File: src/rtl/riscv_pkg.sv
// Architectural constants shared by the front end and the dispatch path.
package riscv_pkg;

    localparam int VADDR_W = 39;

endpackage

File: src/rtl/msrh_pkg.sv
// Core-wide dispatch types: decoded slot, dispatch group and buffered group entry.
package msrh_pkg;

    localparam int DISP_SIZE      = 2;
    localparam int CMT_ENTRY_SIZE = 8;
    localparam int CMT_BLK_W      = 4;

    typedef struct packed {
        logic        valid;
        logic [31:0] inst;
        logic [4:0]  rd_idx;
    } disp_t;

    typedef disp_t [DISP_SIZE-1:0] disp_grp_t;

    typedef struct packed {
        logic [riscv_pkg::VADDR_W-1:1] pc_addr;
        logic [CMT_BLK_W-1:0]          cmt_id;
        disp_grp_t                     inst;
    } disp_buf_entry_t;

endpackage

File: src/rtl/disp_if.sv
// Dispatch handshake: a group transfers on a cycle where valid && ready; the master
// holds pc_addr/cmt_id/inst stable while valid is high and ready is low.
interface disp_if;
    import msrh_pkg::*;

    logic                          valid;
    logic [riscv_pkg::VADDR_W-1:1] pc_addr;
    logic [CMT_BLK_W-1:0]          cmt_id;
    disp_grp_t                     inst;
    logic                          ready;

    modport master (output valid, output pc_addr, output cmt_id, output inst, input ready);
    modport slave  (input valid, input pc_addr, input cmt_id, input inst, output ready);

endinterface

File: src/rtl/msrh_ring_fifo.sv
// Power-of-2 ring buffer of T with push/pop/clear; the head is read straight from storage.
module msrh_ring_fifo #(
    parameter int  DEPTH = 2,
    parameter type T     = logic,
    localparam int PW    = $clog2(DEPTH),
    localparam int CNT_W = $clog2(DEPTH) + 1
) (
    input  logic             i_clk,
    input  logic             i_reset_n,
    input  logic             i_push,
    input  T                 i_data,
    input  logic             i_pop,
    input  logic             i_clear,
    output T                 o_head,
    output logic [CNT_W-1:0] o_count,
    output logic             o_full,
    output logic             o_empty
);

    T                 mem_q [DEPTH];
    logic [PW-1:0]    wr_ptr_q, wr_ptr_d;
    logic [PW-1:0]    rd_ptr_q, rd_ptr_d;
    logic [CNT_W-1:0] count_q, count_d;

    always_comb begin
        wr_ptr_d = wr_ptr_q;
        rd_ptr_d = rd_ptr_q;
        count_d  = count_q;
        // Clear wins over any same-cycle push/pop; the caller gates both anyway.
        if (i_clear) begin
            wr_ptr_d = '0;
            rd_ptr_d = '0;
            count_d  = '0;
        end else begin
            if (i_push) begin
                wr_ptr_d = wr_ptr_q + PW'(1);
            end
            if (i_pop) begin
                rd_ptr_d = rd_ptr_q + PW'(1);
            end
            count_d = count_q + CNT_W'(i_push) - CNT_W'(i_pop);
        end
    end

    always_ff @(posedge i_clk) begin
        if (!i_reset_n) begin
            wr_ptr_q <= '0;
            rd_ptr_q <= '0;
            count_q  <= '0;
        end else begin
            wr_ptr_q <= wr_ptr_d;
            rd_ptr_q <= rd_ptr_d;
            count_q  <= count_d;
        end
    end

    always_ff @(posedge i_clk) begin
        if (i_push && !i_clear) begin
            mem_q[wr_ptr_q] <= i_data;
        end
    end

    assign o_head  = mem_q[rd_ptr_q];
    assign o_count = count_q;
    assign o_full  = (count_q == CNT_W'(DEPTH));
    assign o_empty = (count_q == '0);

endmodule

File: src/rtl/msrh_disp_buffer.sv
// Dispatch buffer: queues decoded groups, tags them with commit-block IDs and
// throttles on ROB block credits; a flush drops the queue and rewinds IDs/credits.
module msrh_disp_buffer
    import msrh_pkg::*;
#(
    parameter int  DEPTH    = 2,
    parameter int  ROB_BLKS = CMT_ENTRY_SIZE,
    localparam int CW       = $clog2(ROB_BLKS + 1),
    localparam int CWX      = CW + 1,
    localparam int CNT_W    = $clog2(DEPTH) + 1
) (
    input  logic                          i_clk,
    input  logic                          i_reset_n,
    input  logic                          i_valid,
    input  logic [riscv_pkg::VADDR_W-1:1] i_pc_addr,
    input  disp_grp_t                     i_inst,
    output logic                          o_ready,
    input  logic                          i_flush_valid,
    input  logic                          i_cmt_release,
    disp_if.master                        disp,
    output logic [CW-1:0]                 o_credit
);

    logic                 push;
    logic                 pop;
    logic [CNT_W-1:0]     count;
    logic                 full;
    logic                 empty;
    disp_buf_entry_t      wr_entry;
    disp_buf_entry_t      head_entry;
    logic [CMT_BLK_W-1:0] cmt_id_q, cmt_id_d;
    logic [CW-1:0]        credit_q, credit_d;
    logic [CW:0]          credit_sum;

    assign o_ready    = i_reset_n && !full && (credit_q != '0) && !i_flush_valid;
    assign push       = i_valid && o_ready;
    assign disp.valid = i_reset_n && !empty && !i_flush_valid;
    assign pop        = disp.valid && disp.ready;

    assign wr_entry.pc_addr = i_pc_addr;
    assign wr_entry.cmt_id  = cmt_id_q;
    assign wr_entry.inst    = i_inst;

    msrh_ring_fifo #(
        .DEPTH (DEPTH),
        .T     (disp_buf_entry_t)
    ) u_fifo (
        .i_clk     (i_clk),
        .i_reset_n (i_reset_n),
        .i_push    (push),
        .i_data    (wr_entry),
        .i_pop     (pop),
        .i_clear   (i_flush_valid),
        .o_head    (head_entry),
        .o_count   (count),
        .o_full    (full),
        .o_empty   (empty)
    );

    assign disp.pc_addr = head_entry.pc_addr;
    assign disp.cmt_id  = head_entry.cmt_id;
    assign disp.inst    = head_entry.inst;

    always_comb begin
        credit_sum = {1'b0, credit_q} + CWX'(i_cmt_release) - CWX'(push);
        cmt_id_d   = cmt_id_q + CMT_BLK_W'(push);
        // Flushed groups never reached the ROB: hand back their credits and IDs.
        if (i_flush_valid) begin
            credit_sum = credit_sum + CWX'(count);
            cmt_id_d   = cmt_id_q - CMT_BLK_W'(count);
        end
        credit_d = credit_sum[CW-1:0];
    end

    always_ff @(posedge i_clk) begin
        if (!i_reset_n) begin
            credit_q <= CW'(ROB_BLKS);
            cmt_id_q <= '0;
        end else begin
            credit_q <= credit_d;
            cmt_id_q <= cmt_id_d;
        end
    end

    assign o_credit = credit_q;

    a_hold_stable : assert property (@(posedge i_clk) disable iff (!i_reset_n)
        (disp.valid && !disp.ready) |=> (i_flush_valid || (disp.valid && $stable(head_entry))));

    a_credit_overflow : assert property (@(posedge i_clk) disable iff (!i_reset_n)
        credit_sum <= CWX'(ROB_BLKS));

    a_release_at_max : assert property (@(posedge i_clk) disable iff (!i_reset_n)
        i_cmt_release |-> (credit_q != CW'(ROB_BLKS)));

    a_credit_underflow : assert property (@(posedge i_clk) disable iff (!i_reset_n)
        push |-> (credit_q != '0));

endmodule

File: src/flat_wrapper.sv
// flat-port wrapper written by rule: the top's interface ports become plain ports
module msrh_disp_buffer_flat import msrh_pkg::*;
#(
    parameter int  DEPTH    = 2,
    parameter int  ROB_BLKS = CMT_ENTRY_SIZE,
    localparam int CW       = $clog2(ROB_BLKS + 1),
    localparam int CWX      = CW + 1,
    localparam int CNT_W    = $clog2(DEPTH) + 1
)
  (i_clk, i_reset_n, i_valid, i_pc_addr, i_inst, o_ready, i_flush_valid, i_cmt_release, o_credit, disp_valid, disp_pc_addr, disp_cmt_id, disp_inst, disp_ready);
  disp_if disp_i ();
  input  logic i_clk;
  input  logic i_reset_n;
  input  logic i_valid;
  input  logic [riscv_pkg::VADDR_W-1:1] i_pc_addr;
  input  disp_grp_t i_inst;
  output logic o_ready;
  input  logic i_flush_valid;
  input  logic i_cmt_release;
  output logic [CW-1:0] o_credit;
  output wire logic [$bits(disp_i.valid)-1:0] disp_valid;
  output wire logic [$bits(disp_i.pc_addr)-1:0] disp_pc_addr;
  output wire logic [$bits(disp_i.cmt_id)-1:0] disp_cmt_id;
  output wire logic [$bits(disp_i.inst)-1:0] disp_inst;
  input wire logic [$bits(disp_i.ready)-1:0] disp_ready;
  assign disp_valid = disp_i.valid;
  assign disp_pc_addr = disp_i.pc_addr;
  assign disp_cmt_id = disp_i.cmt_id;
  assign disp_inst = disp_i.inst;
  assign disp_i.ready = disp_ready;
  msrh_disp_buffer #(.DEPTH(DEPTH), .ROB_BLKS(ROB_BLKS)) u_core (.i_clk(i_clk), .i_reset_n(i_reset_n), .i_valid(i_valid), .i_pc_addr(i_pc_addr), .i_inst(i_inst), .o_ready(o_ready), .i_flush_valid(i_flush_valid), .i_cmt_release(i_cmt_release), .disp(disp_i), .o_credit(o_credit));
endmodule
File: config.mk
export PLATFORM = asap7
export DESIGN_NAME = msrh_disp_buffer_flat
export DESIGN_NICKNAME = d
export VERILOG_FILES = /design/src/rtl/riscv_pkg.sv /design/src/rtl/msrh_pkg.sv /design/src/rtl/disp_if.sv /design/src/rtl/msrh_ring_fifo.sv /design/src/rtl/msrh_disp_buffer.sv /design/src/flat_wrapper.sv
export SDC_FILE = /design/constraint.sdc
export NUM_CORES = 1
export LEC_CHECK = 0
export ABC_AREA = 1
export BUFFER_PORTS_ARGS = -buffer_cell BUFx2_ASAP7_75t_R
export CAP_MARGIN = 20
export CORE_MARGIN = 1.2
export CORE_UTILIZATION = 52
export CORNER = TC
export CTS_BUF_LIST = BUFx4_ASAP7_75t_R BUFx8_ASAP7_75t_R
export CTS_CLUSTER_DIAMETER = 40
export DETAILED_ROUTE_END_ITERATION = 10
export GPL_TIMING_DRIVEN = 0
export MAX_ROUTING_LAYER = M5
export PLACE_DENSITY = 0.87
export SLEW_MARGIN = 20
export SYNTH_ARGS = -nofsm -noshare
export SYNTH_HDL_FRONTEND = slang
export SYNTH_HIERARCHICAL = 1
export SYNTH_MINIMUM_KEEP_SIZE = 0
export SYNTH_SLANG_ARGS = --single-unit
export TNS_END_PERCENT = 20
File: constraint.sdc
# times in ps, capacitances in fF
create_clock -name i_clk -period 458 [get_ports i_clk]
set_input_delay 91.6 -clock i_clk [delete_from_list [all_inputs] [get_ports i_clk]]
set_output_delay 91.6 -clock i_clk [all_outputs]
set_load 5 [all_outputs]
==> summary.md, run 1 <==
| Metric | Value |
|---|---|
| Status | complete, no violations |
| Buffers on Ports | about 240 |
| Crit share post-route | around 96% |
| Worst vdd ir | 0.00283 V |
| Global-route wire length before repair | 5430 um |
| Setup Skew | 7.84 ps |
| Finished Core Util | 62.9% |
| Final net count | about 1800 |
| Min-delay worst type | in -> reg |
| Vias in the first global route | 11400 |
| 1st-iter DRT viols | 175 |
| Worst skew pair latency | 99 ps |
| DIE AREA | roughly 410 sq um |
| Setup crit start kind | flip-flop |
| Static Leak | between 150 and 200 nW |
| Synth Net Count | between 1500 and 2000 |
| Endpoints failing setup | 0 |
| Core area | roughly 310 sq um |
| Mapped cell area | between 150 and 200 sq um |
| Diode count | 0 |
| Flop-to-flop setup slack | 17 ps |
| Gr ovfl total | 0 |
| Kind of critical path | reg -> reg |
| Largest net degree at the start of global routing | 14 |
| DR pass1 iterations | 4 |
| Post-synthesis cell type count | 30 |
| Max-cap check violation count | 0 |
| RD Place Congestion | 0.613 |
| Commonest non-fill, non-tap cell in the layout | BUFx2 |
| Warnings from Yosys | 34 |
| CP max FO | 3 |
| Worst-path clk slew | 16 ps |
| H-tree levels | 1 |
| Clock buffer depth | 3 |
| Die Span Y | 20.4 um |
| Largest area contributor in the netlist | DFFHQNx1 |
| Detailed-route DRC error count | 0 |
| Initial cell density of the core | 53.5% |
| DRT antenna net count | 0 |
| Top cells by area, synth | DFFHQNx1 43%, NOR2x1 13%, AO21x1 12% |
| Synth-to-layout area growth | 17.6% |
| Sequential area share after synthesis | 43.3% |
| Total number of vias | between 10000 and 15000 |
| Final Hold Violating Endpoints | 0 |
| Final max-slew violation count | 0 |
| Root buffer cell | BUFx4 |
| Crit path DAT | roughly 530 ps |
| # rows | 65 |
| Critical Path End Type | flip-flop |
| Wirelength per Cell | 1.89 um |
| RSZ-0062 raised after global routing | false |
| Routed vias/inst | between 6 and 7 |
| Synthesized area per cell | 0.121 sq um |
| Num ports | roughly 240 |
| Fmax achieved | between 2000 and 2500 MHz |
| Worst EP required | 544 ps |
| Non-filler instance count after layout | 1819 |
| Detailed placer's ending HPWL | 2510 um |
| CTS sink cnt | approximately 250 |
| Share of cells above drive strength 1 | between 20 and 25% |
| Placed instance count | 1762 |
| DRT Wirelength | 3440 um |
| Synth Register Bits | 249 |
| Commonest non-fill, non-tap cells in the layout | 277 x BUFx2, 259 x INVx1, 249 x DFFHQNx1, 245 x NOR2x1, 238 x AO21x1 |
| Pwr Density | ~12000 nW/um^2 |
| Synth top area share | a little over two fifths |
| Worst Max-Slew Pin Slew | 66.3 ps |
| Tot GR Track Use | 12.9% |
| Total CTS buffers | 29 |
| CTS tree | done |
| Relative slew slack | 79.3% |
| Die X | about 20 um |
| Crit path time final | ~440 ps |
| Gate Count Post-Synth | 1389 |
final timing paths:
kind                                                from                          to  depth (start not counted)
worst min-delay path                        i_pc_addr[8]  u_core/u_fifo/mem_q[0][87]                          3
worst max register to register  u_core/u_fifo/o_count[0]          u_core/o_credit[3]                         16
worst min register to register    u_core/u_fifo/wr_ptr_q      u_core/u_fifo/wr_ptr_q                          2
worst max-delay path            u_core/u_fifo/o_count[0]          u_core/o_credit[3]                         16
flip-flops by register name, indices dropped and copies added (netlist names), named ones only:
signal / count
u_core/u_fifo/mem_q: 236
u_core/u_fifo/rd_ptr_q: 1
u_core/cmt_id_q: 4
u_core/o_credit: 4
u_core/u_fifo/o_count: 2
u_core/u_fifo/wr_ptr_q: 1
cells by family (layout without fill, tap and decap cells):
| kind of cell | Yosys count | in the layout | share of synthesized area, % |
|---|---|---|---|
| and+or+nand+nor | 398 | 398 | 21.4 |
| AOI/OAI and AO/OA | 386 | 386 | 22.7 |
| buffers and inverters | 346 | 646 | 11.6 |
| DFF | 249 | 249 | 43.3 |
| xor gates and xnor gates | 7 | 7 | 0.678 |
| adders and majority gates | 3 | 3 | 0.365 |
per-layer routing:
layer	global-route usage, %	routed length (um)
M3	19.5	1580
M2	22.7	1300
M5	2.90	176
M7	-	0
M4	3.41	379
M6	-	0
layout make-up:
cell class,instances,area [sq um]
Buffer,80,7.81
Inverter,266,11.8
Sequential cell,249,72.6
Fill cell,1608,116
Timing Repair Buffer,247,18.1
Tap cell,130,3.79
Multi-Input combinational cell,794,75.7
Clock inverter,8,0.496
Clock buffer,45,7.07
power breakdown:
part           switching, mW  internal [mW]
clock network          0.225          0.295
registers             0.0725          0.919
logic                  0.509          0.354
Yosys cell counts, drive strengths merged:
cell type	n
AO21	238
OA211	1
INV	266
NAND3	4
FA	3
AND3	6
DFFHQN	249
XOR2	7
OA21	4
BUF	80
NOR3	2
OR3	1
OAI21	129
NAND2	129
NOR2	247
AND2	9
AOI21	14
per-stage QoR:
stage          worst slack [ps]  area, sq um  hold WS, ps  setup TNS (ps)  power [mW]
5_1_grt                   0.407          197         4.59               0        2.45
6_report                   16.8          197         11.9               0        2.37
3_3_place_gp              -59.2          189         65.5           -67.6        1.87
2_1_floorplan             -11.7          168         64.4           -11.7        1.68
3_5_place_dp              -65.8          189         66.3           -85.1        1.87
4_1_cts                    9.54          197         7.75               0        2.38
critical path, stage by stage (launching register included):
cell and delay, ps:
DFFHQNx1 61, INVx2 16, NOR2x1 19, INVx2 15
NAND3x2 21, NOR2x2 23, AOI21x1 22, INVx2 17
AOI21x1 25, FAx1 49, BUFx3 28, FAx1 27
AND3x2 38, XOR2x2 31, INVx2 9, NAND2x1 12
NAND2x2 11
what timing repair did:
| item | 4_1_cts | 5_1_grt |
|---|---|---|
| hold buffers | 0 | 0 |
| endpoints found under the setup margin | 1 | 11 |
| hold endpoints to repair | 0 | 0 |
| setup buffers | 2 | 2 |
| resized for setup | 0 | 1 |
| pin swaps | 1 | 1 |
Power figures use the tool's default switching activity.
==> run 2, diff against run 1 <==
--- a/config.mk
+++ b/config.mk
@@ -8,6 +8,7 @@
 export ABC_AREA = 1
 export BUFFER_PORTS_ARGS = -buffer_cell BUFx2_ASAP7_75t_R
 export CAP_MARGIN = 20
+export CORE_ASPECT_RATIO = 0.7
 export CORE_MARGIN = 1.2
 export CORE_UTILIZATION = 52
 export CORNER = TC
==> summary.md, run 2 (synthesis results as in run 1) <==
| Metric | Value |
|---|---|
| Post-cts sizing count | 0 |
| Share of cells above drive strength 1 | 23.9% |
| Total CTS buffers | 28 |
| WHS | around 29 ps |
| Gr ovfl total | 0 |
| Setup crit start kind | flip-flop |
| Pwr Density | 11900 nW/um^2 |
| Max FFs per register | approximately 240 |
| Commonest non-fill, non-tap cell in the layout | BUFx2 |
| Worst Max-Slew Pin Slew | between 70 and 80 ps |
| Finished Core Util | 61.6% |
| Worst EP required | 532 ps |
| Tot GR Track Use | 13.5% |
| DR pass1 iterations | 4 |
| Diode count | 0 |
| Routed length on M3 | 1600 um |
| 1st-iter DRT viols | 275 |
| Kind of critical path | reg -> reg |
| CTS tree | done |
| Die Span Y | 17.4 um |
| Commonest non-fill, non-tap cells in the layout | 278 x BUFx2, 259 x INVx1, 249 x DFFHQNx1, 245 x NOR2x1, 238 x AO21x1 |
| Crit path DAT | 513 ps |
| Critical Path End Type | flip-flop |
| Buffers on Ports | 243 |
| Highest Signal Layer | M5 |
| Hold Buf Count CTS | 0 |
| Placed Area | roughly 190 sq um |
| Place WS | -63.2 ps |
| Crit path time final | ~440 ps |
| Core area | 318 sq um |
| Final max-slew violation count | 0 |
| CP max-delay cell | DFFHQNx1 |
| Crit share post-route | 95.9% |
| Worst-path clk slew | 16 ps |
| Final Hold Violating Endpoints | 0 |
| Vias in the first global route | 11400 |
| CTS sink cnt | ~250 |
| DIE AREA | 416 sq um |
| Endpoints failing setup | 0 |
| H-tree levels | 1 |
| M2 wire length | 1430 um |
| Worst skew pair latency | 84 ps |
| Worst vdd ir | 0.00513 V |
| Setup Skew | 6.01 ps |
| Clock buffer depth | 3 |
| Final net count | 1789 |
| Max-cap check violation count | 0 |
| Flop-to-flop setup slack | 19 ps |
| Total power | 2.33 mW |
| Reg with most FFs | u_core/u_fifo/mem_q |
| Fin Setup TNS | 0 ps |
| Global-route wire length before repair | approximately 5700 um |
| Detailed-route DRC error count | 0 |
| Placed instance count | roughly 1700 |
| Final Worst Setup Slack | 18.6 ps |
| Relative slew slack | approximately 77% |
| Detailed placer's ending HPWL | 2660 um |
| # rows | between 50 and 60 |
| Filler instances | 1576 |
| Largest net degree at the start of global routing | 14 |
| RD Place Congestion | approximately 0.58 |
| DRT antenna net count | 0 |
| Min-delay worst type | in -> reg |
| CP max FO | 5 |
| Status | complete, no violations |
| Total number of vias | 11700 |
| Finished layout cell area | 195 sq um |
| Fmax achieved | between 2000 and 2500 MHz |
| Root buffer cell | BUFx8 |
| Routed vias/inst | 6.55 |
| Initial cell density of the core | 52.9% |
| Die X | 23.9 um |
| Routed wl M4 | around 380 um |
| CP cell instances | NAND2x1 > NOR2x2 > NOR2x2 > AOI21x1 > INVx2 > AOI21x1 > FAx1 > BUFx3 > FAx1 > AND3x2 > XOR2x2 > INVx2 > NAND2x1 > NAND2x2 |
| Num ports | 244 |
| Wirelength per Cell | 2.01 um |
| Synth-to-layout area growth | 16.5% |
| CP max stage delay | 78 ps |
| DRT Wirelength | 3590 um |
| Static Leak | 175 nW |
| Non-filler instance count after layout | about 1800 |
run 2: cell types whose count changed in the layout (fill, tap and decap cells not counted), sizes merged:
cell | previous run | this run
INV | 274 | 266
BUF | 372 | 366
run 2: final cells by class:
type	instances	area, sq um	area share, %
tap	110	3.21	1.64
multi-input combinational	794	75.7	38.7
inverter	266	11.8	6.03
buffer	80	7.80	3.99
clock buffer	39	6.31	3.23
sequential	249	72.6	37.1
timing repair buffer	247	18.1	9.24
run 2: worst paths after layout:
check,startpoint,to,depth (start not counted)
setup / recovery,u_core/o_credit[0],u_core/o_credit[3],14
hold / removal,i_inst[8],u_core/u_fifo/mem_q[0][8],3
setup reg to reg,u_core/o_credit[0],u_core/o_credit[3],14
hold reg to reg,u_core/u_fifo/mem_q[0][18],u_core/u_fifo/mem_q[0][18],3
run 2: where the power goes:
group          internal (mW)  switching, mW
combinational          0.354          0.512
sequential             0.919         0.0733
clock                  0.262          0.211
total                   1.54          0.796
run 2: layer usage:
layer,vias to the layer above,global-route usage [%]
M2,6034,24.7
M3,694,19.5
M7,-,-
M1,4772,-
M5,0,3.13
M6,0,-
M4,186,3.46
run 2: worst max-delay path: cells and delay by family (launching register included):
| kind | cells | cell delay, ps |
|---|---|---|
| simple gates | 6 | 141 |
| flops | 1 | 78 |
| xor+xnor | 1 | 32 |
| buf+inv | 3 | 55 |
| fa+ha+maj | 2 | 78 |
| compound gates | 2 | 41 |
run 2: timing repair:
item,4_1_cts,5_1_grt
setup buffers,2,2
endpoints found under the hold margin,0,0
pin swaps,1,2
endpoints found under the setup margin,1,1
==> run 3, diff against run 2 <==
--- a/config.mk
+++ b/config.mk
@@ -10,14 +10,14 @@
 export CAP_MARGIN = 20
 export CORE_ASPECT_RATIO = 0.7
 export CORE_MARGIN = 1.2
-export CORE_UTILIZATION = 52
+export CORE_UTILIZATION = 58
 export CORNER = TC
 export CTS_BUF_LIST = BUFx4_ASAP7_75t_R BUFx8_ASAP7_75t_R
 export CTS_CLUSTER_DIAMETER = 40
 export DETAILED_ROUTE_END_ITERATION = 10
 export GPL_TIMING_DRIVEN = 0
 export MAX_ROUTING_LAYER = M5
-export PLACE_DENSITY = 0.87
+export PLACE_DENSITY = 0.92
 export SLEW_MARGIN = 20
 export SYNTH_ARGS = -nofsm -noshare
 export SYNTH_HDL_FRONTEND = slang
==> constraint.sdc (replaced) <==
# times in ps, capacitances in fF
create_clock -name i_clk -period 490 [get_ports i_clk]
set_input_delay 98 -clock i_clk [delete_from_list [all_inputs] [get_ports i_clk]]
set_output_delay 98 -clock i_clk [all_outputs]
set_load 5 [all_outputs]
==> summary.md, run 3 (synthesis results as in run 1) <==
| Metric | Value |
|---|---|
| Endpoints failing setup | 0 |
| Hold Path Stages | 3 |
| Setup crit start kind | flip-flop |
| Final max-slew violation count | 0 |
| Worst r2r src | u_core/u_fifo/o_count[0] |
| Setup crit start | u_core/u_fifo/o_count[0] |
| DR pass1 iterations | 4 |
| Largest net degree at the start of global routing | 14 |
| Buf+Inv Stages, Crit Path | 5 |
| Worst vdd ir | 0.00383 V |
| Most frequent cell on the critical path | INVx1 |
| Crit share post-route | between 90% and 100% |
| Worst Max-Slew Pin Slew | 67.4 ps |
| Relative slew slack | 78.9% |
| Hold EP | u_core/u_fifo/mem_q[0][84] |
| Worst r2r path cells | 16 |
| # rows | 52 |
| Post-cts sizing count | 0 |
| Max-cap check violation count | 0 |
| CP max stage delay | approximately 64 ps |
| CP max-delay cell | DFFHQNx1 |
| RSZ-0062 raised after global routing | false |
| Wirelength per Cell | roughly 2 um |
| Buffers on Ports | between 200 and 250 |
| Final Hold Violating Endpoints | 0 |
| Reg with most FFs | u_core/u_fifo/mem_q |
| Gr ovfl total | 0 |
| Worst skew pair latency | 102 ps |
| Die Span Y | 16.6 um |
| Synth-to-layout area growth | 16.5% |
| CTS sink cnt | 249 |
| DRT antenna net count | 0 |
| H-tree levels | 1 |
| Static Leak | about 180 nW |
| WHS | 16.2 ps |
| RD Place Congestion | 0.599 |
| CP cell instances | INVx1 > NOR2x1 > INVx1 > NAND3x2 > NOR2x2 > AOI21x1 > INVx2 > AOI21x1 > FAx1 > BUFx3 > FAx1 > AND3x2 > XOR2x2 > INVx1 > NAND2x1 > NAND2x2 |
| Critical Path End Type | flip-flop |
| Status | complete, no violations |
| DRT Wirelength | 3510 um |
| Cell family with most CP delay | simple AND/OR/NAND/NOR gates |
| Design internal power | around 1.4 mW |
| Hold path startpoint | i_pc_addr[5] |
| Diode count | 0 |
| Switching Share | about 34% |
| Sequential Power Share | 42.2% |
| Min-delay worst type | in -> reg |
| Core area | 284 sq um |
| Initial cell density of the core | 59.0% |
| DIE AREA | roughly 380 sq um |
| Fmax achieved | 2140 MHz |
| Psw | 0.752 mW |
| Global-route wire length before repair | 5540 um |
| Detailed placer's ending HPWL | 2600 um |
| Placed instance count | between 1500 and 2000 |
| 1st-iter DRT viols | 198 |
| Clock Power Share | 21.0% |
| Worst EP required | slightly below 600 ps |
| Finished Core Util | just under 70% |
| Setup Skew | approximately 9.2 ps |
| CTS tree | done |
| Final net count | 1787 |
| Placed Area | 189 sq um |
| CP max FO | 4 |
| Crit path time final | roughly 470 ps |
| Total CTS buffers | 28 |
| Combinational power share | 36.8% |
| Commonest non-fill, non-tap cell in the layout | BUFx2 |
| Die X | 22.7 um |
| Total power | ~2.2 mW |
| Routed vias/inst | 6.57 |
| Worst-path clk slew | 17 ps |
| Vias in the first global route | 11400 |
| Total number of vias | 11700 |
| Flop-to-flop setup slack | 24 ps |
| Commonest non-fill, non-tap cells in the layout | 278 x BUFx2, 262 x INVx1, 249 x DFFHQNx1, 245 x NOR2x1, 238 x AO21x1 |
| Pwr Density | 11200 nW/um^2 |
| Share of cells above drive strength 1 | 24.0% |
| Root buffer cell | BUFx4 |
| Non-filler instance count after layout | 1784 |
| Tot GR Track Use | 14.5% |
| Crit path DAT | 559 ps |
| Detailed-route DRC error count | 0 |
| Max FFs per register | 236 |
| RR Endpoint | u_core/o_credit[3] |
| Kind of critical path | reg -> reg |
| Clock buffer depth | 3 |
| Num ports | 244 |
| Finished layout cell area | 196 sq um |
[run 3: repair_timing]
action,CTS,global route
endpoints found under the setup margin,1,1
setup buffers,1,1
pin swaps,1,0
hold buffers,0,0
[run 3: routing by layer]
| layer | share of wire [%] | track usage (%) | wire (um) |
|---|---|---|---|
| M2 | 39 | 26.8 | 1360 |
| M4 | 12 | 4.00 | 408 |
| M7 | 0 | - | 0 |
| M3 | 45 | 20.8 | 1580 |
| M5 | 4.8 | 3.12 | 169 |
| M6 | 0 | - | 0 |
[run 3: power by group through the flow]
stage	sequential, mW	clock [mW]	combinational, mW
after floorplan	0.941	0	0.629
after global routing	0.934	0.484	0.845
after global placement	0.945	0	0.797
after detailed placement	0.948	0	0.805
final	0.927	0.461	0.809
after CTS	0.928	0.465	0.812
[run 3: cell type report]
type | instances | area, sq um
sequential | 249 | 72.6
clock inverter | 2 | 0.131
timing repair buffer | 245 | 17.9
inverter | 266 | 11.8
tap | 104 | 3.03
buffer | 80 | 7.80
multi-input combinational | 794 | 75.7
clock buffer | 44 | 6.68
fill | 1427 | 88.7
[run 3: worst max path at each step]
| stage | end | slack (ps) | cells past startpoint |
|---|---|---|---|
| final | u_core/o_credit[3] | 24 | 16 |
| after global routing | u_core/o_credit[3] | 4 | 16 |
| after CTS | u_core/o_credit[3] | 14 | 16 |
| after detailed placement | u_core/o_credit[3] | -43 | 14 |
| after global placement | u_core/o_credit[3] | -29 | 14 |
| after floorplan | u_core/o_credit[3] | 6 | 15 |
[run 3: metrics by stage]
| step | TNS [ps] | setup slack, ps |
|---|---|---|
| floorplan | 0 | 6.29 |
| global placement | -28.7 | -28.7 |
| detailed placement | -42.8 | -42.8 |
| CTS | 0 | 13.9 |
| global route | 0 | 3.95 |
| finish | 0 | 23.5 |
[run 3: worst reg2reg max path, stage by stage (launching register included)]
cell and delay, ps:
DFFHQNx1 64, INVx1 23, NOR2x1 21, INVx1 20
NAND3x2 27, NOR2x2 22, AOI21x1 24, INVx2 18
AOI21x1 29, FAx1 49, BUFx3 28, FAx1 28
AND3x2 36, XOR2x2 31, INVx1 12, NAND2x1 13
NAND2x2 13
